==> config.mk <==
export PLATFORM = asap7
export DESIGN_NAME = fb_port_arbiter
export DESIGN_NICKNAME = d
export VERILOG_FILES = /design/src/rtl/fb_pkg.sv /design/src/rtl/fb_wr_fifo.sv /design/src/rtl/fb_port_arbiter.sv
export SDC_FILE = /design/constraint.sdc
export NUM_CORES = 1
export LEC_CHECK = 0
export ABC_AREA = 1
export BUFFER_PORTS_ARGS = -buffer_cell BUFx2_ASAP7_75t_R
export CAP_MARGIN = 25
export CORE_MARGIN = 2
export CORE_UTILIZATION = 25
export CORNER = BC
export CTS_BUF_LIST = BUFx8_ASAP7_75t_R
export DETAILED_ROUTE_END_ITERATION = 8
export PLACE_DENSITY = 0.56
export REMOVE_ABC_BUFFERS = 1
export SLEW_MARGIN = 20
export SYNTH_ARGS = -nofsm -noshare
export SYNTH_HDL_FRONTEND = slang
export SYNTH_SLANG_ARGS = --single-unit
==> constraint.sdc <==
# times in ps, capacitances in fF
create_clock -name clk -period 210 [get_ports clk]
set_input_delay 10.5 -clock clk [delete_from_list [all_inputs] [get_ports clk]]
set_output_delay 10.5 -clock clk [all_outputs]
set_load 5 [all_outputs]
==> src/rtl/fb_pkg.sv <==
// Shared definitions for the 320x240 RGB444 frame buffer and its port arbiter.
package fb_pkg;

    localparam int FB_W     = 320;
    localparam int FB_H     = 240;
    localparam int FB_DEPTH = FB_W * FB_H;
    localparam int ADDR_W   = 17;
    localparam int DATA_W   = 12;

    typedef struct packed {
        logic [ADDR_W-1:0] addr;
        logic [DATA_W-1:0] data;
    } wr_req_t;

    typedef enum logic [1:0] {
        GRANT_IDLE,
        GRANT_READ,
        GRANT_WRITE
    } grant_t;

endpackage

==> src/rtl/fb_wr_fifo.sv <==
// Small synchronous FIFO holding capture write requests until the memory port is free.
module fb_wr_fifo
    import fb_pkg::*;
#(
    parameter int DEPTH = 4,
    localparam int PTR_W = $clog2(DEPTH),
    localparam int CNT_W = $clog2(DEPTH) + 1
) (
    input  logic             clk,
    input  logic             rst_n,
    input  logic             push,
    input  wr_req_t          push_data,
    input  logic             pop,
    output wr_req_t          head,
    output logic             full,
    output logic             empty,
    output logic [CNT_W-1:0] count
);

    wr_req_t          entries [DEPTH];
    logic [PTR_W-1:0] wr_ptr;
    logic [PTR_W-1:0] rd_ptr;
    logic             do_push;
    logic             do_pop;

    assign full    = (count == CNT_W'(DEPTH));
    assign empty   = (count == '0);
    assign do_push = push && !full;
    assign do_pop  = pop && !empty;
    assign head    = entries[rd_ptr];

    // Storage needs no reset: an entry is only visible once the count covers it.
    always_ff @(posedge clk) begin
        if (do_push) begin
            entries[wr_ptr] <= push_data;
        end
    end

    always_ff @(posedge clk or negedge rst_n) begin
        if (!rst_n) begin
            wr_ptr <= '0;
            rd_ptr <= '0;
            count  <= '0;
        end else begin
            if (do_push) begin
                wr_ptr <= wr_ptr + PTR_W'(1);
            end
            if (do_pop) begin
                rd_ptr <= rd_ptr + PTR_W'(1);
            end
            case ({do_push, do_pop})
                2'b10:   count <= count + CNT_W'(1);
                2'b01:   count <= count - CNT_W'(1);
                default: count <= count;
            endcase
        end
    end

endmodule

==> src/rtl/fb_port_arbiter.sv <==
// Single-port frame-buffer arbiter: display reads win every cycle they ask,
// capture writes wait in a FIFO and drain into cycles with no read.
module fb_port_arbiter
    import fb_pkg::*;
#(
    parameter int ADDR_W     = fb_pkg::ADDR_W,
    parameter int DATA_W     = fb_pkg::DATA_W,
    parameter int FB_DEPTH   = fb_pkg::FB_DEPTH,
    parameter int FIFO_DEPTH = 4
) (
    input  logic              clk,
    input  logic              rst_n,
    input  logic              rd_req,
    input  logic [ADDR_W-1:0] rd_addr,
    output logic              rd_valid,
    output logic [DATA_W-1:0] rd_data,
    input  logic              wr_valid,
    output logic              wr_ready,
    input  logic [ADDR_W-1:0] wr_addr,
    input  logic [DATA_W-1:0] wr_data,
    output logic              mem_en,
    output logic              mem_we,
    output logic [ADDR_W-1:0] mem_addr,
    output logic [DATA_W-1:0] mem_wdata,
    input  logic [DATA_W-1:0] mem_rdata,
    input  logic              stat_clr,
    output logic              err_addr,
    output logic [15:0]       wr_stall_cnt
);

    localparam int                CNT_W      = $clog2(FIFO_DEPTH) + 1;
    localparam logic [ADDR_W-1:0] ADDR_LIMIT = ADDR_W'(FB_DEPTH);
    localparam logic [CNT_W-1:0]  CNT_MAX    = CNT_W'(FIFO_DEPTH);

    grant_t           grant;
    logic             rd_in_range;
    logic             wr_in_range;
    logic             rd_oor;
    logic             wr_accept;
    logic             wr_push;
    logic             fifo_full;
    logic             fifo_empty;
    logic [CNT_W-1:0] fifo_count;
    wr_req_t          push_req;
    wr_req_t          head_req;
    logic             s1_issued;
    logic             s1_oor;

    assign rd_in_range = (rd_addr < ADDR_LIMIT);
    assign wr_in_range = (wr_addr < ADDR_LIMIT);
    assign rd_oor      = rst_n && rd_req && !rd_in_range;
    // No ready-from-pop path: a full queue refuses even when it drains this cycle.
    assign wr_ready    = rst_n && !fifo_full;
    assign wr_accept   = wr_valid && wr_ready;
    assign wr_push     = wr_accept && wr_in_range;
    assign push_req    = '{addr: wr_addr, data: wr_data};

    fb_wr_fifo #(
        .DEPTH(FIFO_DEPTH)
    ) u_wr_fifo (
        .clk      (clk),
        .rst_n    (rst_n),
        .push     (wr_push),
        .push_data(push_req),
        .pop      (grant == GRANT_WRITE),
        .head     (head_req),
        .full     (fifo_full),
        .empty    (fifo_empty),
        .count    (fifo_count)
    );

    always_comb begin
        grant = GRANT_IDLE;
        if (rst_n) begin
            if (rd_req && rd_in_range) begin
                grant = GRANT_READ;
            end else if (!fifo_empty) begin
                grant = GRANT_WRITE;
            end
        end
    end

    always_comb begin
        mem_en    = 1'b0;
        mem_we    = 1'b0;
        mem_addr  = '0;
        mem_wdata = '0;
        case (grant)
            GRANT_READ: begin
                mem_en   = 1'b1;
                mem_addr = rd_addr;
            end
            GRANT_WRITE: begin
                mem_en    = 1'b1;
                mem_we    = 1'b1;
                mem_addr  = head_req.addr;
                mem_wdata = head_req.data;
            end
            default: begin
                mem_en = 1'b0;
            end
        endcase
    end

    // Out-of-range reads still travel the pipeline so the display sees a fixed latency.
    always_ff @(posedge clk or negedge rst_n) begin
        if (!rst_n) begin
            s1_issued <= 1'b0;
            s1_oor    <= 1'b0;
            rd_valid  <= 1'b0;
            rd_data   <= '0;
        end else begin
            s1_issued <= rd_req;
            s1_oor    <= rd_req && !rd_in_range;
            rd_valid  <= s1_issued;
            rd_data   <= (s1_issued && !s1_oor) ? mem_rdata : '0;
        end
    end

    always_ff @(posedge clk or negedge rst_n) begin
        if (!rst_n) begin
            err_addr     <= 1'b0;
            wr_stall_cnt <= '0;
        end else if (stat_clr) begin
            err_addr     <= 1'b0;
            wr_stall_cnt <= '0;
        end else begin
            if (rd_oor || (wr_accept && !wr_in_range)) begin
                err_addr <= 1'b1;
            end
            if (wr_valid && !wr_ready && (wr_stall_cnt != 16'hFFFF)) begin
                wr_stall_cnt <= wr_stall_cnt + 16'd1;
            end
        end
    end

    assert property (@(posedge clk) disable iff (!rst_n)
        (fifo_count <= CNT_MAX) && (fifo_full == (fifo_count == CNT_MAX)));

endmodule

==> results of run 1 <==
[registers in the layout, summed over array words and instances (netlist names)]
signal             count
err_addr               1
rd_data               12
rd_valid               1
s1_issued              1
s1_oor                 1
u_wr_fifo.count        3
u_wr_fifo.entries    116
u_wr_fifo.rd_ptr       2
u_wr_fifo.wr_ptr       2
wr_stall_cnt          16
[worst max-delay path by stage]
stage,from,slack (ps),cells past startpoint,endpoint
CTS,u_wr_fifo.count[1],-38,9,mem_wdata[7]
floorplan,u_wr_fifo.rd_ptr[0],-199,5,mem_addr[0]
global route,u_wr_fifo.count[0],-43,9,mem_addr[16]
detailed placement,wr_stall_cnt[0],0.7,9,wr_stall_cnt[12]
global placement,wr_stall_cnt[0],4,9,wr_stall_cnt[12]
finish,u_wr_fifo.count[0],-37,9,mem_addr[16]
[cell usage in the layout (no fill, tap or decap), drive strengths merged, types with 7 or more instances in the layout]
| cell | Yosys | layout |
|---|---|---|
| AND3 | 18 | 18 |
| AO21 | 119 | 119 |
| AO22 | 17 | 17 |
| AOI21 | 7 | 7 |
| BUF | 52 | 351 |
| CKINVDC | 0 | 7 |
| DFFASRHQN | 39 | 39 |
| DFFHQN | 116 | 116 |
| INV | 112 | 119 |
| NAND2 | 123 | 125 |
| NAND3 | 18 | 18 |
| NOR2 | 76 | 77 |
| OA21 | 131 | 131 |
| OAI21 | 9 | 9 |
| TIEHI | 1 | 39 |
| XOR2 | 15 | 15 |
[cell type report]
type,count,area (um^2)
clock inverter,14,2.89
clock buffer,18,3.15
timing repair buffer,333,33.0
tap,156,4.55
multi-input combinational,544,58.3
fill,2080,290
sequential,155,48.6
inverter,112,4.94
tie,39,1.71
[power breakdown]
group          internal [mW]  switching, mW  total (mW)
clock network          0.445          0.522       0.967
logic                   1.65           1.33        2.98
registers               1.82          0.292        2.11
[worst reg2reg max path: cells and delay by family, from the launching register on]
kind                   cells  stage delay (ps)
AND/OR/NAND/NOR            5               67
AO/OA/AOI/OAI              3               46
buffers and inverters      4               68
flip-flops                 1               50
[stage by stage]
| stage | power [mW] | instance area (um^2) |
|---|---|---|
| 2_1_floorplan | 4.14 | 109 |
| 3_3_place_gp | 4.58 | 127 |
| 3_5_place_dp | 4.59 | 127 |
| 4_1_cts | 5.85 | 145 |
| 5_1_grt | 6.26 | 157 |
| 6_report | 6.06 | 157 |
[cells by family after synthesis]
| family | count (synthesis) |
|---|---|
| compound gates | 286 |
| simple gates | 239 |
| buf+inv | 164 |
| flops | 155 |
| xor+xnor | 16 |
| other cells | 1 |
[per-layer routing]
layer	global-route usage (%)	vias to the layer above	wire (um)
M2	12.4	4845	1300
M7	0	-	0
M4	2.70	68	326
M6	0	0	0
M5	1.35	2	95
M3	9.77	478	1450
M1	-	3418	-
[timing repair]
item                       4_1_cts  5_1_grt
setup buffers                    7       30
hold buffers                   104        2
gates cloned                     4       29
setup endpoints to repair       33      163
hold endpoints to repair       174        2
resized for setup              132      146
pin swaps                        9       28
==> out/qor.csv, run 1 <==
metric;value;unit
worstPathArrival;236;ps
numCtsBuffers;17;
synth_comb_area_leader;compound AO/OA/AOI/OAI gates;
r2r-end;u_wr_fifo.entries[0][18];
post-route-util;35.2;%
die_area;639;um^2
critical_path_class;flop to output pin;
rr_worst_depth;12;
cts_tree;built;
worst-endpoint-required;200;ps
final_hold_viol_count;0;
vias_per_cell;6.43;
violations;negative setup slack;
cts_num_sinks;155;
synth-compound-area-share;25.1;%
avgSynthCellArea;0.132;um^2
cp_max_fo;6;
place_ws;0.700;ps
row_count;78;
yosys-top-cells-area;DFFHQNx1, DFFASRHQNx1, OA21x2;
cap_violations;0;
post-route-period-util;117;%
grt_max_degree;41;
io_buffers;124;
power.density;38600;nW/um^2
r2r-start;u_wr_fifo.count[0];
wl;3170;um
max_stage_delay;50;ps
vias;8811;
io_pins;125;
slowest_stage;DFFASRHQNx1;
path_buf_inv;5;
crit_family;buffers and inverters;
hold_end;u_wr_fifo.entries[1][18];
ys_seq_area_share;42.9;%
initial_core_util;25.4;%
hold_class;input pin to flop;
relSlewSlack;75.2;%
yosysWarnings;1;
n_antenna_cell;0;
grt.total_usage;5.33;%
synth_top_area_share;29.9;%
drive_above_1_share;50.5;%
setup_viol;148;
fin_crit;247;ps
area_growth;38.7;%
cts.clk_slew.worst_paths;15;ps
gp_congestion;0.533;
cts_root_buf;BUFx8;
synthAdderAreaFrac;0;%
synth-simple-area-share;20.3;%
post_drt_wl_per_cell;2.31;um
start_kind;flop;
grt_pass1_vias;7671;
nNetsFinal;1265;
die_height;25.3;um
drt_pass1_iterations;4;
yosys_most_used_dff;DFFHQNx1;
p_leak;102;nW
synthTopCellsByCount;OA21x2, NAND2x1, DFFHQNx1, AO21x1, INVx1;
hold_depth;4;
rsz0062_at_grt;true;
yosysMostFrequentCell;OA21x2;
path_cells;NAND2x2 > BUFx3 > OA21x2 > INVx2 > AOI21x1 > BUFx3 > BUFx6f > AO22x2 > BUFx6f;
die_width;25.3;um
hold_path.startpoint;wr_addr[6];
clockBufferDepth;2;
dp.cells;1165;
hold_slack;2.69;ps
syn-instance-count;861;
clk_latency;51;ps
synthXorXnorAreaFrac;2.26;%
fin_ws;-36.6;ps
synth_cell_types;28;
async_flop_share;25.2;%
finalNonFillerCells;1371;
tns;-2779;ps
worst-slew-pin-transition;79.4;ps
netlist_area;113;um^2
place_hpwl;1900;um
synth_largest_area_cell;DFFHQNx1;
htreeDepth;4;
fmax;4.05;GHz
critical_path.endpoint_type;output pin;
post-route-drc-count;0;
grt_pass1_wl;4310;um
drt_iter0_markers;127;
reg2reg_setup_slack;-28;ps
gr-total-overflow;0;
core;447;um^2
report.final.slew_viol_count;0;
ant_nets;0;
clock_skew;3.69;ps
status;finished with violations;
ys_seq_elements;155;
vdd_drop_max;9.78;mV
No activity file was read; power rests on OpenSTA's default activity.
==> inputs of run 2 (changes only) <==
- ABC_AREA: 1 -> 0
- CORE_UTILIZATION: 25 -> 50
- PLACE_DENSITY: 0.56 -> 0.86
==> run 2 against run 1 <==
  * The run still ends with negative setup slack unresolved
  * Sequential share of layout area grew 3.2 points
  * Sequential power grew 3%
  * Global-route usage grew 3.2 points
  * Design area shrank 9.3%
  * Combinational power shrank 3%
  * Wire length shrank 18%
  * Worst hold slack lost 2.0 ps
  * Non-clock buffer count shrank 33
  * Power shrank 1.2%
  * Largest power group unchanged
==> out/qor.csv, run 2 <==
metric;value;unit;change
status;finished with violations;;
violations;negative setup slack;;
worst-endpoint-required;200;ps;about the same
async_flop_share;25.2;%;unchanged
report.final.slew_viol_count;0;;unchanged
n_antenna_cell;0;;unchanged
grt.total_usage;8.57;%;+3.2 points
route.m3.wl;1290;um;-11%
synth-simple-area-share;21.3;%;+1.0 points
slowest_stage;DFFASRHQNx1;;
combPwrFrac;48.2;%;-1.0 points
power_frac_clock;15.4;%;-0.5 points
seqPwrFrac;36.4;%;+1.5 points
crit_family;compound AO/OA/AOI/OAI gates;;
hold_class;input pin to flop;;
fmax;4.22;GHz;+4.1%
top_regs;u_wr_fifo.entries x116, wr_stall_cnt x16, rd_data x12;;
worstPathArrival;227;ps;-10 ps
largest_register_ffs;116;;unchanged
power.density;42000;nW/um^2;+8.9%
critical_path.endpoint_type;output pin;;
fin_crit;237;ps;-9.61 ps
die_height;18.8;um;-26%
synthAdderAreaFrac;0;%;unchanged
die_area;354;um^2;-45%
hold_depth;4;;unchanged
post-route-period-util;113;%;-4.6 points
layout_common_cells;BUFx2, NAND2x1, OA21x2;;
path_cells;BUFx6f > BUFx12f > NAND2x1 > OA211x2 > AO21x1 > AO32x1 > BUFx3;;
drt_iter0_markers;172;;+35%
ant_nets;0;;unchanged
grt_pass1_wl;4020;um;-6.8%
synth_largest_area_cell;DFFHQNx1;;
worst-slew-pin-transition;66.9;ps;-12.6 ps
row_count;54;;-31%
numCtsBuffers;17;;unchanged
max_stage_delay;46;ps;-4 ps
nNetsFinal;1201;;-5.1%
fin_ws;-27.0;ps;+9.61 ps
ys_seq_elements;155;;unchanged
yosys_most_used_dff;DFFHQNx1;;
wl_m2;920;um;-29%
post_drt_wl_per_cell;2.06;um;-11%
drt_pass1_iterations;4;;unchanged
place_hpwl;1650;um;-13%
final_hold_viol_count;0;;unchanged
rr_worst_depth;5;;-7
yosysWarnings;1;;unchanged
synth-compound-area-share;25.1;%;-0.088 points
vias;8557;;-2.9%
critical_path_class;flop to output pin;;
p_leak;85.4;nW;-17%
clockBufferDepth;2;;unchanged
synth_top_area_share;30.8;%;+0.94 points
vias_per_cell;6.80;;+5.8%
clk_latency;51;ps;about the same
io_pins;125;;unchanged
cp.depth;7;;-2
yosysMostFrequentCell;NAND2x1;;
vdd_drop_max;11.3;mV;+16%
post-route-util;66.3;%;+31 points
cts_tree;built;;
dr_wl_m4;308;um;-5.5%
gp_congestion;0.573;;+7.6%
cts_root_buf;BUFx8;;
area_growth;29.8;%;
wl;2600;um;-18%
path_buf_inv;3;;-2
io_buffers;124;;unchanged
start_kind;flop;;
power.internal;3.91;mW;-0.30%
grt_max_degree;31;;-24%
synth_comb_area_leader;compound AO/OA/AOI/OAI gates;;
rsz0062_at_grt;true;;
cts.clk_slew.worst_paths;16;ps;about the same
cp_max_fo;7;;+1
netSwitchingPower;2.08;mW;-2.9%
layout_commonest_cell;BUFx2;;
core;215;um^2;-52%
cap_violations;0;;unchanged
synthTopCellsByCount;NAND2x1, OA21x2, DFFHQNx1, INVx1, OA211x2;;
cts_num_sinks;155;;unchanged
netlist_area;110;um^2;-3.0%
yosys-top-cells-area;DFFHQNx1, DFFASRHQNx1, NAND2x1;;
clock_skew;4.67;ps;+0.976 ps
switching_share;34.7;%;-0.60 points
relSlewSlack;79.1;%;+3.9 points
avgSynthCellArea;0.131;um^2;-0.14%
place_ws;4.56;ps;+3.86 ps
gr-total-overflow;0;;unchanged
grt_pass1_vias;7862;;+2.5%
htreeDepth;4;;unchanged
synth_cell_types;33;;+18%
die_width;18.8;um;-26%
post-route-drc-count;0;;unchanged
ys_seq_area_share;44.2;%;+1.3 points
syn-instance-count;836;;-2.9%
largest-register;u_wr_fifo.entries;;
synthXorXnorAreaFrac;1.17;%;-1.1 points
fill_cells;945;;-55%
drive_above_1_share;47.3;%;-3.2 points
setup_viol;30;;-80%
initial_core_util;51.1;%;+26 points
==> run 2: stage by stage <==
| step | instances | setup TNS, ps | power, mW | hold WS (ps) | instance area (um^2) |
|---|---|---|---|---|---|
| CTS | 1251 | -629 | 5.93 | 0.0505 | 141 |
| global route | 1259 | -833 | 6.17 | -0.399 | 143 |
| detailed placement | 1098 | 0 | 4.72 | 16.2 | 124 |
| finish | 1259 | -660 | 5.99 | 0.680 | 143 |
| floorplan | 819 | -19387 | 4.25 | -6.40 | 107 |
| global placement | 1098 | 0 | 4.69 | 15.9 | 124 |
==> run 2: worst reg2reg max path, stage delays in order, from the launching register on <==
cell,delay [ps]
DFFASRHQNx1,45
OR5x1,38
OR3x1,30
OR3x2,37
OA211x2,34
OAI21x1,9
==> run 2: cells by family (layout without fill, tap and decap cells) <==
| family | count (synthesis) | in the layout |
|---|---|---|
| compound gates | 258 | 258 |
| buf+inv | 155 | 432 |
| other cells | 1 | 39 |
| xor+xnor | 8 | 8 |
| simple gates | 259 | 259 |
| flops | 155 | 155 |
==> run 2: final timing paths <==
kind                       slack (ps)           startpoint                      end
min in group asynchronous          12                rst_n      u_wr_fifo.rd_ptr[0]
max in group asynchronous         143                rst_n                s1_issued
max reg2reg                         2      wr_stall_cnt[7]          wr_stall_cnt[8]
min reg2reg                        42      wr_stall_cnt[9]          wr_stall_cnt[9]
max                               -27  u_wr_fifo.rd_ptr[0]              mem_addr[8]
min                               0.7           wr_data[0]  u_wr_fifo.entries[1][0]
==> run 2: repair_timing <==
action	in CTS	in global routing
endpoints found under the hold margin	149	2
hold buffers	107	2
setup buffers	8	3
gates cloned	7	4
pin swaps	17	14
setup endpoints to repair	31	48
resized for setup	81	20
==> run 2: power by group through the flow <==
stage / Clock, mW / Sequential, mW / Combinational, mW
4_1_cts: 0.930 / 2.18 / 2.82
6_report: 0.924 / 2.18 / 2.89
2_1_floorplan: 0 / 2.31 / 1.94
3_3_place_gp: 0 / 2.21 / 2.49
5_1_grt: 0.962 / 2.21 / 3.00
3_5_place_dp: 0 / 2.21 / 2.51
==> run 2: cell type report <==
type	instances	area (um^2)	share of cell area, %
tie	39	1.71	1.20
tap	108	3.15	2.21
sequential	155	48.6	34.1
clock buffer	17	2.97	2.09
timing repair buffer	300	26.4	18.5
inverter	100	4.40	3.09
multi-input combinational	525	52.4	36.8
clock inverter	15	2.96	2.08
==> run 2: metal layers <==
metal / track usage, % / share of wire (%) / vias to the layer above
M6: 0 / 0 / 0
M4: 3.12 / 12 / 72
M1: - / - / 3360
M3: 17.5 / 50 / 528
M5: 2.34 / 2.9 / 0
M7: 0 / 0 / -
M2: 18.6 / 35 / 4597
==> inputs of run 3 (changes only) <==
- CORE_UTILIZATION: 50 -> 40
- PLACE_DENSITY: 0.86 -> 0.72
- clock period: 210 -> 272 ps (I/O delays scaled with it)
==> run 3 against run 2 <==
  * The flow still finishes with violations (negative setup slack)
  * Via count shrank 3.9%
  * Flip-flop and latch count did not move
  * Global-route usage decreased by 1.9 points
  * Count of clock-buffer cells in the layout rose by 1
  * Non-clock buffer count decreased by 52
  * Critical path type unchanged
  * Register-to-register slack improved by 29 ps
  * Sequential share of layout area grew 2.0 points
  * Highest routed layer unchanged
  * Final cell count is 3.2% lower
  * Clock skew down 0.42 ps
  * Largest power group unchanged
  * Power is 28% lower
  * Critical path depth fell by 2
  * Combinational power shrank 33%
==> out/qor.csv, run 3 (synthesized netlist as in run 2, its figures left out) <==
metric;value;unit;change
grt_max_degree;73;;+140%
largest_register_ffs;116;;unchanged
hold_class;input pin to flop;;
top_regs;u_wr_fifo.entries x116, wr_stall_cnt x16, rd_data x12;;
area_growth;22.5;%;
core;267;um^2;+24%
drt_pass1_iterations;3;;-1
cts_tree;built;;
clk_latency;49;ps;about the same
start_kind;flop;;
grt_pass1_vias;7365;;-6.3%
rsz0062_at_grt;false;;
setup_viol;2;;-93%
tns;-3.79;ps;+656 ps
gp_congestion;0.527;;-8.1%
cts_num_sinks;155;;unchanged
post-route-period-util;101;%;
row_count;60;;+11%
drive_above_1_share;44.5;%;-2.8 points
cts.clk_slew.worst_paths;14;ps;-2 ps
p_total;4.34;mW;-28%
largest-register;u_wr_fifo.entries;;
worst-endpoint-required;258;ps;+59 ps
cts_setup_buffers;0;;-8
fmax;3.63;GHz;
critical_path.endpoint_type;output pin;;
post-route-drc-count;0;;unchanged
grt_pass1_wl;3790;um;-5.6%
p_leak;76.0;nW;-11%
die_width;20.6;um;+9.3%
status;finished with violations;;
layout_commonest_cell;BUFx2;;
worstPathArrival;262;ps;+36 ps
report.final.slew_viol_count;0;;unchanged
nNetsFinal;1149;;-4.3%
initial_core_util;41.2;%;-9.9 points
finalNonFillerCells;1219;;-3.2%
clockBufferDepth;2;;unchanged
dp.cells;1082;;-1.5%
die_area;423;um^2;+19%
place_hpwl;1610;um;-2.4%
hold_slack;3.80;ps;+3.12 ps
vias;8221;;-3.9%
vdd_drop_max;10.1;mV;-11%
grt.total_usage;6.70;%;-1.9 points
violations;negative setup slack;;
drt_iter0_markers;221;;+28%
final_hold_viol_count;0;;unchanged
wl;2370;um;-8.9%
relSlewSlack;60.6;%;-19 points
critical_path_class;flop to output pin;;
worst-slew-pin-transition;126;ps;+59.3 ps
ant_nets;0;;unchanged
numCtsBuffers;17;;unchanged
clock_skew;4.25;ps;-0.419 ps
io_pins;125;;unchanged
io_buffers;124;;unchanged
cp_max_fo;72;;+65
die_height;20.6;um;+9.3%
fin_ws;-3.73;ps;+23.3 ps
n_antenna_cell;0;;unchanged
layout_common_cells;BUFx2, NAND2x1, OA21x2;;
cap_violations;0;;unchanged
post_drt_wl_per_cell;1.94;um;-5.9%
power.density;32200;nW/um^2;-23%
htreeDepth;4;;unchanged
vias_per_cell;6.74;;-0.77%
cts_root_buf;BUFx8;;
gr-total-overflow;0;;unchanged
fin_crit;276;ps;
-- run 3: cell count changes in the layout (fill, tap and decap cells not counted), moves of 4 or more --
cell	previous run	this run
BUFx2	202	229
BUFx3	57	12
BUFx4f	4	0
INVx4	1	6
BUFx6f	29	5
BUFx12f	7	1
-- run 3: metal layers --
| layer | wire length (um) | GRT usage [%] | vias to the layer above |
|---|---|---|---|
| M1 | - | - | 3256 |
| M2 | 965 | 16.1 | 4480 |
| M3 | 1070 | 12.4 | 421 |
| M4 | 266 | 2.66 | 64 |
| M5 | 61 | 1.63 | 0 |
| M6 | 0 | 0 | 0 |
| M7 | 0 | 0 | - |
-- run 3: path summary, 6_finish.rpt --
kind / depth (start not counted) / slack, ps / startpoint / to
max: 5 / -4 / u_wr_fifo.rd_ptr[0] / mem_addr[7]
min: 4 / 4 / wr_valid / wr_stall_cnt[1]
max reg2reg: 6 / 31 / u_wr_fifo.count[1] / u_wr_fifo.entries[1][8]
min reg2reg: 1 / 41 / wr_stall_cnt[9] / wr_stall_cnt[9]
max in group asynchronous: 4 / 244 / rst_n / rd_data[3]
min in group asynchronous: 4 / 5 / rst_n / u_wr_fifo.count[1]
-- run 3: power breakdown --
part,total [mW],switching (mW),internal [mW]
registers,1.68,0.268,1.41
clock network,0.708,0.372,0.337
logic,1.95,0.862,1.08
total,4.34,1.50,2.83
-- run 3: through the flow --
stage | util [%] | setup WS (ps) | area, um^2
final | 50.4 | -3.73 | 135
after global routing | 50.4 | 1.12 | 135
after CTS | 50.3 | 0.434 | 134
after detailed placement | 45.5 | 37.7 | 121
after global placement | 45.5 | 39.7 | 121
after floorplan | - | -161 | 107
-- run 3: cell type report --
class,count,area [um^2]
tie,39,1.71
inverter,100,4.40
sequential,155,48.6
timing repair buffer,248,18.9
multi-input combinational,525,52.3
clock buffer,18,3.15
clock inverter,14,2.04
fill,1367,132
tap,120,3.50
-- run 3: repair_timing --
| item | in CTS | in global routing |
|---|---|---|
| gates resized for setup | 1 | 7 |
| hold buffers | 104 | 1 |
| endpoints found under the hold margin | 173 | 3 |
| setup endpoints to repair | 10 | 16 |
| pin swaps | 0 | 1 |
-- run 3: worst max-delay path: stages, from the launching register on --
cell,delay [ps]
DFFASRHQNx1,44
BUFx8,29
OA211x2,44
AO21x1,16
AO32x1,25
BUFx2,21
